==> src/rtl/matrix_result_readout_pcpi_pkg.sv <==
// Shared opcodes, geometry and FSM state type for the matrix result readout PCPI stage.
package matrix_pcpi_pkg;

  localparam logic [6:0] OPC_CUSTOM0 = 7'b0001011;
  localparam logic [2:0] F3_WRITE    = 3'b000;
  localparam logic [2:0] F3_START    = 3'b001;
  localparam logic [2:0] F3_RD_ELEM  = 3'b010;
  localparam logic [2:0] F3_RD_FLAGS = 3'b011;
  localparam logic [2:0] F3_CLEAR    = 3'b110;

  localparam int MAT_N     = 3;
  localparam int MAT_ELEMS = MAT_N * MAT_N;

  typedef enum logic [1:0] {
    ST_IDLE,
    ST_WAIT_RES,
    ST_RESP,
    ST_GAP
  } state_e;

  // WRITE/START belong to the matrix unit itself, so only the readout functions answer here.
  function automatic logic is_accepted(input logic [6:0] opcode, input logic [2:0] funct3);
    return (opcode == OPC_CUSTOM0) &&
           ((funct3 == F3_RD_ELEM) || (funct3 == F3_RD_FLAGS) || (funct3 == F3_CLEAR));
  endfunction

endpackage

==> src/rtl/matrix_result_readout_pcpi_if.sv <==
// PCPI request/response bundle between the CPU (master) and the readout stage (slave).
interface matrix_result_readout_pcpi_if;

  logic        pcpi_valid;
  logic [31:0] pcpi_insn;
  logic        pcpi_wr;
  logic [31:0] pcpi_rd;
  logic        pcpi_wait;
  logic        pcpi_ready;

  modport master (
    output pcpi_valid, pcpi_insn,
    input  pcpi_wr, pcpi_rd, pcpi_wait, pcpi_ready
  );

  modport slave (
    input  pcpi_valid, pcpi_insn,
    output pcpi_wr, pcpi_rd, pcpi_wait, pcpi_ready
  );

endinterface

==> src/rtl/matrix_result_readout_pcpi_sat_clamp.sv <==
// Combinational clamp of a signed 32-bit accumulator to OUT_W bits plus a clamped flag.
// RESULT_RELU_EN: negatives become 0 first and only upper clamps are flagged.
module sat_clamp #(
  parameter int OUT_W = 16
) (
  input  logic signed [31:0]      acc,
  output logic        [OUT_W-1:0] q,
  output logic                    clamped
);

  localparam logic signed [31:0] MAX_V = (32'sd1 <<< (OUT_W - 1)) - 32'sd1;
  localparam logic signed [31:0] MIN_V = -(32'sd1 <<< (OUT_W - 1));

  always_comb begin
    q       = acc[OUT_W-1:0];
    clamped = 1'b0;
`ifdef RESULT_RELU_EN
    if (acc < 32'sd0) begin
      q = '0;
    end else if (acc > MAX_V) begin
      q       = MAX_V[OUT_W-1:0];
      clamped = 1'b1;
    end
`else
    if (acc > MAX_V) begin
      q       = MAX_V[OUT_W-1:0];
      clamped = 1'b1;
    end else if (acc < MIN_V) begin
      q       = MIN_V[OUT_W-1:0];
      clamped = 1'b1;
    end
`endif
  end

endmodule

==> src/rtl/matrix_result_readout_pcpi.sv <==
// Captures 3x3 matrix results, clamps them and serves them over PCPI custom-0 reads.
// RESULT_RELU_EN selects ReLU + zero-extension instead of signed clamp + sign-extension.
module matrix_result_readout_pcpi
  import matrix_pcpi_pkg::*;
#(
  parameter int OUT_W       = 16,
  parameter int TIMEOUT_CYC = 64
) (
  input  logic                           clk,
  input  logic                           rst,
  matrix_result_readout_pcpi_if.slave    pcpi,
  input  logic                           res_valid,
  input  logic [32*MAT_ELEMS-1:0]        res_data,
  input  logic [MAT_ELEMS-1:0]           res_flags,
  output logic [3:0]                     sat_count
);

  localparam int TIMER_W = $clog2(TIMEOUT_CYC + 1);
  localparam logic [TIMER_W-1:0] TIMER_LAST = TIMER_W'(TIMEOUT_CYC - 1);

  state_e               state_q, state_d;
  logic [TIMER_W-1:0]   timer_q, timer_d;
  logic [2:0]           op_q, op_d;
  logic [4:0]           idx_q, idx_d;
  logic                 resp_wr_q, resp_wr_d;
  logic [31:0]          resp_rd_q, resp_rd_d;

  logic [OUT_W-1:0]     clamp_val [MAT_ELEMS];
  logic [MAT_ELEMS-1:0] clamp_hit;
  logic [3:0]           sat_next;

  logic [OUT_W-1:0]     buf_data [MAT_ELEMS];
  logic [MAT_ELEMS-1:0] buf_flags;
  logic                 buf_full;

  logic                 accept;
  logic [2:0]           insn_f3;
  logic [4:0]           insn_idx;
  logic [2:0]           sel_f3;
  logic [4:0]           sel_idx;
  logic [OUT_W-1:0]     sel_elem;
  logic [31:0]          elem_word;
  logic [31:0]          flags_word;
  logic [31:0]          resp_word;
  logic                 unused_insn_hi;

  assign insn_f3        = pcpi.pcpi_insn[14:12];
  assign insn_idx       = pcpi.pcpi_insn[11:7];
  assign unused_insn_hi = ^pcpi.pcpi_insn[31:15];
  assign accept         = pcpi.pcpi_valid && is_accepted(pcpi.pcpi_insn[6:0], insn_f3);

  for (genvar k = 0; k < MAT_ELEMS; k++) begin : g_clamp
    sat_clamp #(.OUT_W(OUT_W)) u_clamp (
      .acc     (res_data[32*k +: 32]),
      .q       (clamp_val[k]),
      .clamped (clamp_hit[k])
    );
  end

  always_comb begin
    sat_next = '0;
    for (int k = 0; k < MAT_ELEMS; k++) begin
      sat_next = sat_next + 4'(clamp_hit[k]);
    end
  end

  // A capture in the same cycle counts as present data, so responses look through to it.
  always_comb begin
    sel_f3    = (state_q == ST_IDLE) ? insn_f3  : op_q;
    sel_idx   = (state_q == ST_IDLE) ? insn_idx : idx_q;
    sel_elem  = '0;
    elem_word = '0;
    if (sel_idx < 5'(MAT_ELEMS)) begin
      sel_elem = res_valid ? clamp_val[sel_idx[3:0]] : buf_data[sel_idx[3:0]];
`ifdef RESULT_RELU_EN
      elem_word = 32'(sel_elem);
`else
      elem_word = 32'($signed(sel_elem));
`endif
    end
    flags_word = {23'b0, (res_valid ? res_flags : buf_flags)};
    resp_word  = (sel_f3 == F3_RD_FLAGS) ? flags_word : elem_word;
  end

  always_comb begin
    state_d   = state_q;
    timer_d   = timer_q;
    op_d      = op_q;
    idx_d     = idx_q;
    resp_wr_d = resp_wr_q;
    resp_rd_d = resp_rd_q;
    case (state_q)
      ST_IDLE: begin
        if (accept) begin
          op_d  = insn_f3;
          idx_d = insn_idx;
          if (insn_f3 == F3_CLEAR) begin
            state_d   = ST_RESP;
            resp_wr_d = 1'b0;
            resp_rd_d = '0;
          end else if (buf_full || res_valid) begin
            state_d   = ST_RESP;
            resp_wr_d = 1'b1;
            resp_rd_d = resp_word;
          end else begin
            state_d = ST_WAIT_RES;
            timer_d = '0;
          end
        end
      end
      ST_WAIT_RES: begin
        if (res_valid) begin
          state_d   = ST_RESP;
          resp_wr_d = 1'b1;
          resp_rd_d = resp_word;
        end else if (timer_q == TIMER_LAST) begin
          state_d   = ST_RESP;
          resp_wr_d = 1'b0;
          resp_rd_d = '0;
        end else begin
          timer_d = timer_q + 1'b1;
        end
      end
      ST_RESP: state_d = ST_GAP;
      ST_GAP:  state_d = ST_IDLE;
      default: state_d = ST_IDLE;
    endcase
  end

  always_ff @(posedge clk) begin
    if (rst) begin
      state_q   <= ST_IDLE;
      timer_q   <= '0;
      op_q      <= '0;
      idx_q     <= '0;
      resp_wr_q <= 1'b0;
      resp_rd_q <= '0;
    end else begin
      state_q   <= state_d;
      timer_q   <= timer_d;
      op_q      <= op_d;
      idx_q     <= idx_d;
      resp_wr_q <= resp_wr_d;
      resp_rd_q <= resp_rd_d;
    end
  end

  // Clear is applied before capture so a coincident res_valid leaves the buffer full.
  always_ff @(posedge clk) begin
    if (rst) begin
      for (int k = 0; k < MAT_ELEMS; k++) begin
        buf_data[k] <= '0;
      end
      buf_flags <= '0;
      sat_count <= '0;
      buf_full  <= 1'b0;
    end else begin
      if ((state_q == ST_RESP) && (op_q == F3_CLEAR)) begin
        buf_flags <= '0;
        sat_count <= '0;
        buf_full  <= 1'b0;
      end
      if (res_valid) begin
        for (int k = 0; k < MAT_ELEMS; k++) begin
          buf_data[k] <= clamp_val[k];
        end
        buf_flags <= res_flags;
        sat_count <= sat_next;
        buf_full  <= 1'b1;
      end
    end
  end

  assign pcpi.pcpi_ready = (state_q == ST_RESP);
  assign pcpi.pcpi_wait  = (state_q == ST_WAIT_RES);
  assign pcpi.pcpi_wr    = (state_q == ST_RESP) && resp_wr_q;
  assign pcpi.pcpi_rd    = (state_q == ST_RESP) ? resp_rd_q : '0;

endmodule

==> src/flat_wrapper.sv <==
// flat-port wrapper written by rule: the top's interface ports become plain ports
module matrix_result_readout_pcpi_flat import matrix_pcpi_pkg::*;
#(
  parameter int OUT_W       = 16,
  parameter int TIMEOUT_CYC = 64
)
  (clk, rst, res_valid, res_data, res_flags, sat_count, pcpi_pcpi_valid, pcpi_pcpi_insn, pcpi_pcpi_wr, pcpi_pcpi_rd, pcpi_pcpi_wait, pcpi_pcpi_ready);
  matrix_result_readout_pcpi_if pcpi_i ();
  input  logic clk;
  input  logic rst;
  input  logic res_valid;
  input  logic [32*MAT_ELEMS-1:0] res_data;
  input  logic [MAT_ELEMS-1:0] res_flags;
  output logic [3:0] sat_count;
  input wire logic [$bits(pcpi_i.pcpi_valid)-1:0] pcpi_pcpi_valid;
  input wire logic [$bits(pcpi_i.pcpi_insn)-1:0] pcpi_pcpi_insn;
  output wire logic [$bits(pcpi_i.pcpi_wr)-1:0] pcpi_pcpi_wr;
  output wire logic [$bits(pcpi_i.pcpi_rd)-1:0] pcpi_pcpi_rd;
  output wire logic [$bits(pcpi_i.pcpi_wait)-1:0] pcpi_pcpi_wait;
  output wire logic [$bits(pcpi_i.pcpi_ready)-1:0] pcpi_pcpi_ready;
  assign pcpi_i.pcpi_valid = pcpi_pcpi_valid;
  assign pcpi_i.pcpi_insn = pcpi_pcpi_insn;
  assign pcpi_pcpi_wr = pcpi_i.pcpi_wr;
  assign pcpi_pcpi_rd = pcpi_i.pcpi_rd;
  assign pcpi_pcpi_wait = pcpi_i.pcpi_wait;
  assign pcpi_pcpi_ready = pcpi_i.pcpi_ready;
  matrix_result_readout_pcpi #(.OUT_W(OUT_W), .TIMEOUT_CYC(TIMEOUT_CYC)) u_core (.clk(clk), .rst(rst), .pcpi(pcpi_i), .res_valid(res_valid), .res_data(res_data), .res_flags(res_flags), .sat_count(sat_count));
endmodule
==> config.mk <==
export PLATFORM = ihp-sg13g2
export DESIGN_NAME = matrix_result_readout_pcpi_flat
export DESIGN_NICKNAME = d
export VERILOG_FILES = /design/src/rtl/matrix_result_readout_pcpi_pkg.sv /design/src/rtl/matrix_result_readout_pcpi_if.sv /design/src/rtl/matrix_result_readout_pcpi_sat_clamp.sv /design/src/rtl/matrix_result_readout_pcpi.sv /design/src/flat_wrapper.sv
export SDC_FILE = /design/constraint.sdc
export NUM_CORES = 1
export LEC_CHECK = 0
export ABC_AREA = 1
export ABC_CLOCK_PERIOD_IN_PS = 5600
export CORE_MARGIN = 25
export CORE_UTILIZATION = 65
export CTS_CLUSTER_DIAMETER = 100
export DETAILED_ROUTE_END_ITERATION = 8
export DONT_BUFFER_PORTS = 1
export PLACE_DENSITY = 0.86
export SLEW_MARGIN = 15
export SYNTH_ARGS = -nofsm -noshare
export SYNTH_HDL_FRONTEND = slang
export SYNTH_SLANG_ARGS = --single-unit
==> constraint.sdc <==
create_clock -name clk -period 5.6 [get_ports clk]
set_input_delay 0.84 -clock clk [delete_from_list [all_inputs] [get_ports clk]]
set_output_delay 0.84 -clock clk [all_outputs]
set_load 0.02 [all_outputs]
### After elaboration in Yosys (flattened, before gate mapping)

Memories as Yosys holds them, arrays and structs flattened.
Cells that the tools add are included.

* register bits after elaboration: 64
* RAM bits: 144
* input bits: 333
* word-level logic and storage cells: 170
* memories: 1

Memory list
* u_core.buf_data: depth 9, bits a word 16, rd ports 1, clocked after Yosys merged registers in 0, write ports 9, line matrix_result_readout_pcpi.sv:32 `logic [OUT_W-1:0] buf_data [MAT_ELEMS];`

* add/sub/neg operators: 9
* magnitude comparators: 20
* equality and inequality tests: 17
* mux-type cells: 90
* bitwise logic cells: 10
* reductions and logical operators: 14

Operator list (number)
* 16-bit 2-to-1 mux: 30
* 32-bit by 16-bit > comparator with 1-bit output, second input constant: 9
* 32-bit by 16-bit less-than comparator with 1-bit output, second input constant: 9
* 32-bit 2-to-1 mux: 8
* 16-bit binary-select mux with 4-bit select: 1
* 32-bit case mux with 2 select lines: 1
* 7-bit 2-to-1 mux: 5
* 1-bit 2-to-1 mux: 30
* 4-bit by 1-bit adder with 4-bit output: 7
* 9-bit 2-to-1 mux: 3
* 7-bit case mux with 2 select lines: 1
* 2-bit 2-to-1 mux: 5
* 3-bit by 2-bit == test with 1-bit output, second input constant: 3
* 1-bit OR: 9
* 4-bit 2-to-1 mux: 2
* 2-bit != test, second input constant: 4
* 2-bit case mux with 4 select lines: 1
* 7-bit by 1-bit adder with 7-bit output, second input constant: 1
* 7-bit by 4-bit == test with 1-bit output, second input constant: 1
* 7-bit by 6-bit == test with 1-bit output, second input constant: 1
* 3-bit == test, second input constant: 2
* 6-bit AND reduction: 1
* 5-bit greater-or-equal comparator, second input constant: 1
* 5-bit by 4-bit less-than comparator with 1-bit output, second input constant: 1
* other kinds (16): 24

### Logic depth before layout (Yosys ltp)

* depth after elaboration: 13
* mapped depth: 23

### Hierarchy

Synthesis repeated with hierarchy kept, for this count alone.

* cell total of the unflattened synthesis: 2000
* area, all modules: 25541.1 µm²

By module, submodules not included
* matrix_result_readout_pcpi: instances 1, cells an instance 1396, area each 19539.0 µm², sequential area each 9405.8 µm²
* sat_clamp (u_core.g_clamp[0].u_clamp ...): instances 8, cells an instance 67, area each 669.5 µm², sequential area each 0.0 µm²
* sat_clamp (u_core.g_clamp[8].u_clamp): instances 1, cells an instance 68, area each 645.9 µm², sequential area each 0.0 µm²

### Worst setup path after synthesis

Ideal clock, no wire load.

* path type: input -> register
* start: input res_data[54]
* end: register u_core.sat_count[2]
* arrival: 2.301 ns
* required time: 5.474 ns
* path slack: 3.172 ns
* stages on the path: 20
* path buffers: 1
* cell sequence: nand2_2 nor2_2 nand2_2 o21ai_1 buf_4 nand2_2 nand2_2 nand3_1 nand2_1 nand2_1 nand3_1 nand3_1 and2_1 xnor2_1 xnor2_1 nand2_2 nand2_1 nand2_2 nand3_1 a21oi_1

* cells in the longest elaborated chain, start to end: 12
* elaborated cells between the ends (all ways): 13

Ends and longest elaborated chain
* from (decl): line flat_wrapper.sv:12 `input logic [32*MAT_ELEMS-1:0] res_data;`
* 32-bit by 16-bit less-than comparator with 1-bit output: line matrix_result_readout_pcpi_sat_clamp.sv:28 `end else if (acc < MIN_V) begin`
* 1-bit 2-to-1 mux: line matrix_result_readout_pcpi_sat_clamp.sv:28
* 1-bit 2-to-1 mux (*): line matrix_result_readout_pcpi_sat_clamp.sv:25 `if (acc > MAX_V) begin`
* 1-bit by 1-bit adder with 2-bit output (*): line matrix_result_readout_pcpi.sv:63 `sat_next = sat_next + 4'(clamp_hit[k]);`
* 4-bit by 1-bit adder with 4-bit output (*) (7 in series): line matrix_result_readout_pcpi.sv:63
* 4-bit 2-to-1 mux (*): line matrix_result_readout_pcpi.sv:163 `if (res_valid) begin`
* to (signal assigned): line matrix_result_readout_pcpi.sv:168 `sat_count <= sat_next;`
* to (decl): line matrix_result_readout_pcpi.sv:15 `output logic [3:0] sat_count`

Every way passes the cells marked *; elsewhere a longest branch is shown, timed or not.
A chain may end at the register's enable or synchronous reset.

### Worst setup path after layout

* start: register u_core.state_q[1]
* end: register u_core.resp_rd_q[3]

* cells in the longest elaborated chain, start to end: 13
* elaborated cells between the ends (all ways): 24

Ends and longest elaborated chain
* from (decl): line matrix_result_readout_pcpi.sv:21 `state_e state_q, state_d;`
* from (signal assigned): line matrix_result_readout_pcpi.sv:139 `state_q <= state_d;`
* 2-bit logical NOT: line matrix_result_readout_pcpi.sv:69, matrix_result_readout_pcpi.sv:70, matrix_result_readout_pcpi.sv:92
* 5-bit 2-to-1 mux: line matrix_result_readout_pcpi.sv:70 `sel_idx = (state_q == ST_IDLE) ? insn_idx : idx_q;`
* 4-bit inverter with 5-bit output (implied by the code): line matrix_result_readout_pcpi.sv:74 `sel_elem = res_valid ? clamp_val[sel_idx[3:0]] : buf_data[sel_idx[3:0]];`
* 16-bit binary-select mux with 4-bit select: line matrix_result_readout_pcpi.sv:74
* 16-bit 2-to-1 mux (implied by the code) (2 in series): line matrix_result_readout_pcpi.sv:74
* 16-bit 2-to-1 mux: line matrix_result_readout_pcpi.sv:74
* 32-bit 2-to-1 mux: line matrix_result_readout_pcpi.sv:73 `if (sel_idx < 5'(MAT_ELEMS)) begin`
* 32-bit 2-to-1 mux: line matrix_result_readout_pcpi.sv:82 `resp_word = (sel_f3 == F3_RD_FLAGS) ? flags_word : elem_word;`
* 32-bit 2-to-1 mux: line matrix_result_readout_pcpi.sv:101 `end else if (buf_full || res_valid) begin`
* 32-bit 2-to-1 mux: line matrix_result_readout_pcpi.sv:97 `if (insn_f3 == F3_CLEAR) begin`
* 32-bit 2-to-1 mux: line matrix_result_readout_pcpi.sv:94 `if (accept) begin`
* 32-bit case mux with 2 select lines: line matrix_result_readout_pcpi.sv:92 `case (state_q)`
* to (signal assigned): line matrix_result_readout_pcpi.sv:144 `resp_rd_q <= resp_rd_d;`
* to (decl): line matrix_result_readout_pcpi.sv:26 `logic [31:0] resp_rd_q, resp_rd_d;`

Parallel ways exist; a longest one is shown, timed or not. The select of a mux whose other input is x is not followed.

==> run_results.csv <==
group,metric,value,unit
outcome,outcome,"finished with violations",
outcome,violations,"fanout limit",
cts,clockBufferDepth,3,
cts,cts_resized,0,
power_and_ir_drop,pwr-share-comb,9.5,%
cts,cts_setup_buffers,0,
floorplanning,placementRows,49,
cts,hold_buffers,0,
cts,clock_latency,0.37,ns
power_and_ir_drop,netSwitchingFraction,19.3,%
setup_path,path_class,"reg2reg",
route,ant_nets,0,
power_and_ir_drop,seqPwrFrac,54.8,%
cts,clockRootBuffer,"buf_8",
worst_hold_path,hp-class,"reg2reg",
final_layout,drive_gt1_share,4.27,%
power_and_ir_drop,p_int,2.89,mW
final_layout,design_area,25700,um2
place,gp_congestion,0.702,
cts,cts_tree,"built",
sta,drv_fanout,1,
floorplanning,die_w,237,um
cts,path_clk_slew,0.03,ns
job,max-cap-violations,0,
setup_path,critPathCaptureType,"register",
floorplanning,num_tap_cells,0,
sta,period_share,51.6,%
grt,grt.total_usage,15.0,%
sta,max_freq,346,MHz
setup_path,critPathRequiredTime,5.84,ns
setup_path,start_kind,"register",
sta,skew,0.00758,ns
synthesis,synth_warnings,8,
cts,clock_sink_count,192,
synthesis,avgSynthCellArea,12.8,um2
setup_path,crit_top_cell,"nor2_1",
place,post-place-ws,2.64,ns
floorplanning,die_area,56000,um2
cts,h-tree-depth,5,
synthesis,synth_xor_area_share,0.192,%
route,routed_wl,64700,um
setup_path,cp_slowest_cell,"nor2_1",
synthesis,synth_compound_area_share,22.0,%
route,drtPass1Iterations,5,
sta,grt_setup_unrepaired,"false",
synthesis,synth_seq_cells,192,
sta,period_minus_slack,2.89,ns
grt,grt_pass1_vias,12900,
final_layout,mostFrequentLayoutCells,"328 x o21ai_1, 287 x nand2_1, 192 x dfrbpq_1, 192 x tiehi, 179 x a21oi_1",
floorplanning,core_area,34500,um2
place,dpl_cell_area,24200,um2
setup_path,slowest_delay,0.24,ns
synthesis,yosys.cell_types.count,33,
sta,worst_pin_slew,0.673,ns
final_layout,area_growth_syn_to_layout,13.3,%
grt,grt_start_max_net_pins,52,
grt,grt_pass1_wl,94400,um
setup_path,crit_arrival,3.13,ns
setup_path,cp_cell_sequence,"nor2_1 -> buf_1 -> nor2_1 -> a21oi_2 -> inv_1 -> nor2_1 -> inv_1 -> nor2_1 -> inv_2 -> nor2_2 -> buf_1 -> buf_1 -> a21oi_1 -> a21oi_1 -> nand2_1 -> o21ai_1 -> nand2_1 -> a21oi_1",
route,drt-initial-drc-count,1252,
floorplanning,ios,372,
power_and_ir_drop,power.switching,0.692,mW
final_layout,n_fill_cell,1606,
sta,fin_ws,2.71,ns
route,avgViaCountPerCell,6.58,
sta,whs,0.284,ns
power_and_ir_drop,clkPwrFrac,35.7,%
route,vias,13400,
floorplanning,start_util,65.7,%
route,remaining_drc_errors,0,
synthesis,synth_area,22700,um2
synthesis,yosysSeqAreaShare,41.5,%
synthesis,yosys.area_share.simple,28.5,%
floorplanning,die_y,237,um
sta,hold_viol,0,
grt,grt.overflow.total,0,
final_layout,n_antenna_cell,0,
synthesis,synth_comb_area_leader,"simple AND/OR/NAND/NOR gates",
final_layout,layout_commonest_cell,"o21ai_1",
place,dp_hpwl,53900,um
synthesis,muxShareOfSynthArea,0,%
sta,final_max_slew_viol_count,0,
place,portBuffers,0,
power_and_ir_drop,vdd_drop_max,4.48,mV
setup_path,cp_max_fo,8,
final_layout,fin_util,74.4,%
sta,setup_tns,0,ns
synthesis,syn_inst,1777,
route,wl_per_cell,31.7,um
grt,antenna_found_initial,0,
cts,cts_buffers,49,
synthesis,synthFlopType,"dfrbpq_1",
sta,setup_viol,0,
final_layout,layout.nets,2374,
power_and_ir_drop,leakage,684,nW
power_and_ir_drop,p_per_area,140,nW/um2
sta,maxSlewHeadroom,73.2,%
[power by group through the flow]
| stage | registers, mW | clock network (mW) | logic (mW) |
|---|---|---|---|
| after floorplan | 1.97 | 0 | 0.242 |
| after global placement | 1.98 | 0 | 0.317 |
| after detailed placement | 1.98 | 0 | 0.328 |
| after CTS | 1.96 | 1.28 | 0.331 |
| after global routing | 1.97 | 1.33 | 0.379 |
| final | 1.96 | 1.28 | 0.341 |
[cells by family after synthesis]
kind of cell / Yosys count
xor gates and xnor gates: 3
and+or+nand+nor: 773
AOI/OAI and AO/OA: 538
DFF: 192
other: 1
buffers and inverters: 270
[layout make-up]
| type | instances | area (um2) | area share (%) |
|---|---|---|---|
| Multi-Input combinational cell | 1314 | 11500 | 44.8 |
| Sequential cell | 192 | 9410 | 36.6 |
| Clock buffer | 49 | 1500 | 5.86 |
| Tie cell | 192 | 1390 | 5.43 |
| Timing Repair Buffer | 149 | 1080 | 4.21 |
| Inverter | 143 | 798 | 3.11 |
[sequential cells by signal, summed over array words and instances (netlist names)]
register,cells
u_core.resp_rd_q,16
u_core.buf_flags,9
u_core.timer_q,7
u_core.sat_count,4
u_core.resp_wr_q,1
u_core.buf_full,1
u_core.buf_data,144
u_core.state_q,2
u_core.op_q,3
u_core.idx_q,5
[layer usage]
metal,track usage [%],vias up,wire length [um]
Metal4,1.79,14,6370
Metal1,-,6440,-
Metal5,0.0374,-,148
Metal2,37.1,6175,30300
Metal3,22.7,794,27900
[worst max-delay path, delay by kind of cell (launching register included)]
kind,cells,cell delay [ns]
buf+inv,6,0.98
simple gates,7,1.08
compound gates,5,0.51
flops,1,0.18
[cells in the mapped netlist (all sizes together) (26+ instances only)]
cell / count / area (um2)
a21oi: 184 / 1700
buf: 127 / 967
dfrbpq: 192 / 9410
inv: 143 / 798
nand2: 300 / 2220
nand2b: 84 / 767
nand3: 94 / 853
nand4: 30 / 327
nor2: 161 / 1200
nor2b: 26 / 240
nor4: 36 / 403
o21ai: 328 / 2980
[stage by stage]
stage               power [mW]  instances
finish                    3.59       2039
global route              3.68       2039
CTS                       3.57       2039
detailed placement        2.31       1990
global placement          2.29       1990
floorplan                 2.21       1968
[path summary, 6_finish.rpt]
check / start / endpoint / slack (ns) / cells after the start
setup / recovery: u_core.state_q[1] / u_core.resp_rd_q[3] / 2.71 / 18
hold / removal: u_core.buf_data[2][5] / u_core.buf_data[2][5] / 0.28 / 2
setup reg to reg: u_core.state_q[1] / u_core.resp_rd_q[3] / 2.71 / 18
hold reg to reg: u_core.buf_data[2][5] / u_core.buf_data[2][5] / 0.28 / 2
Note: power is estimated with default switching activity, not from simulation.
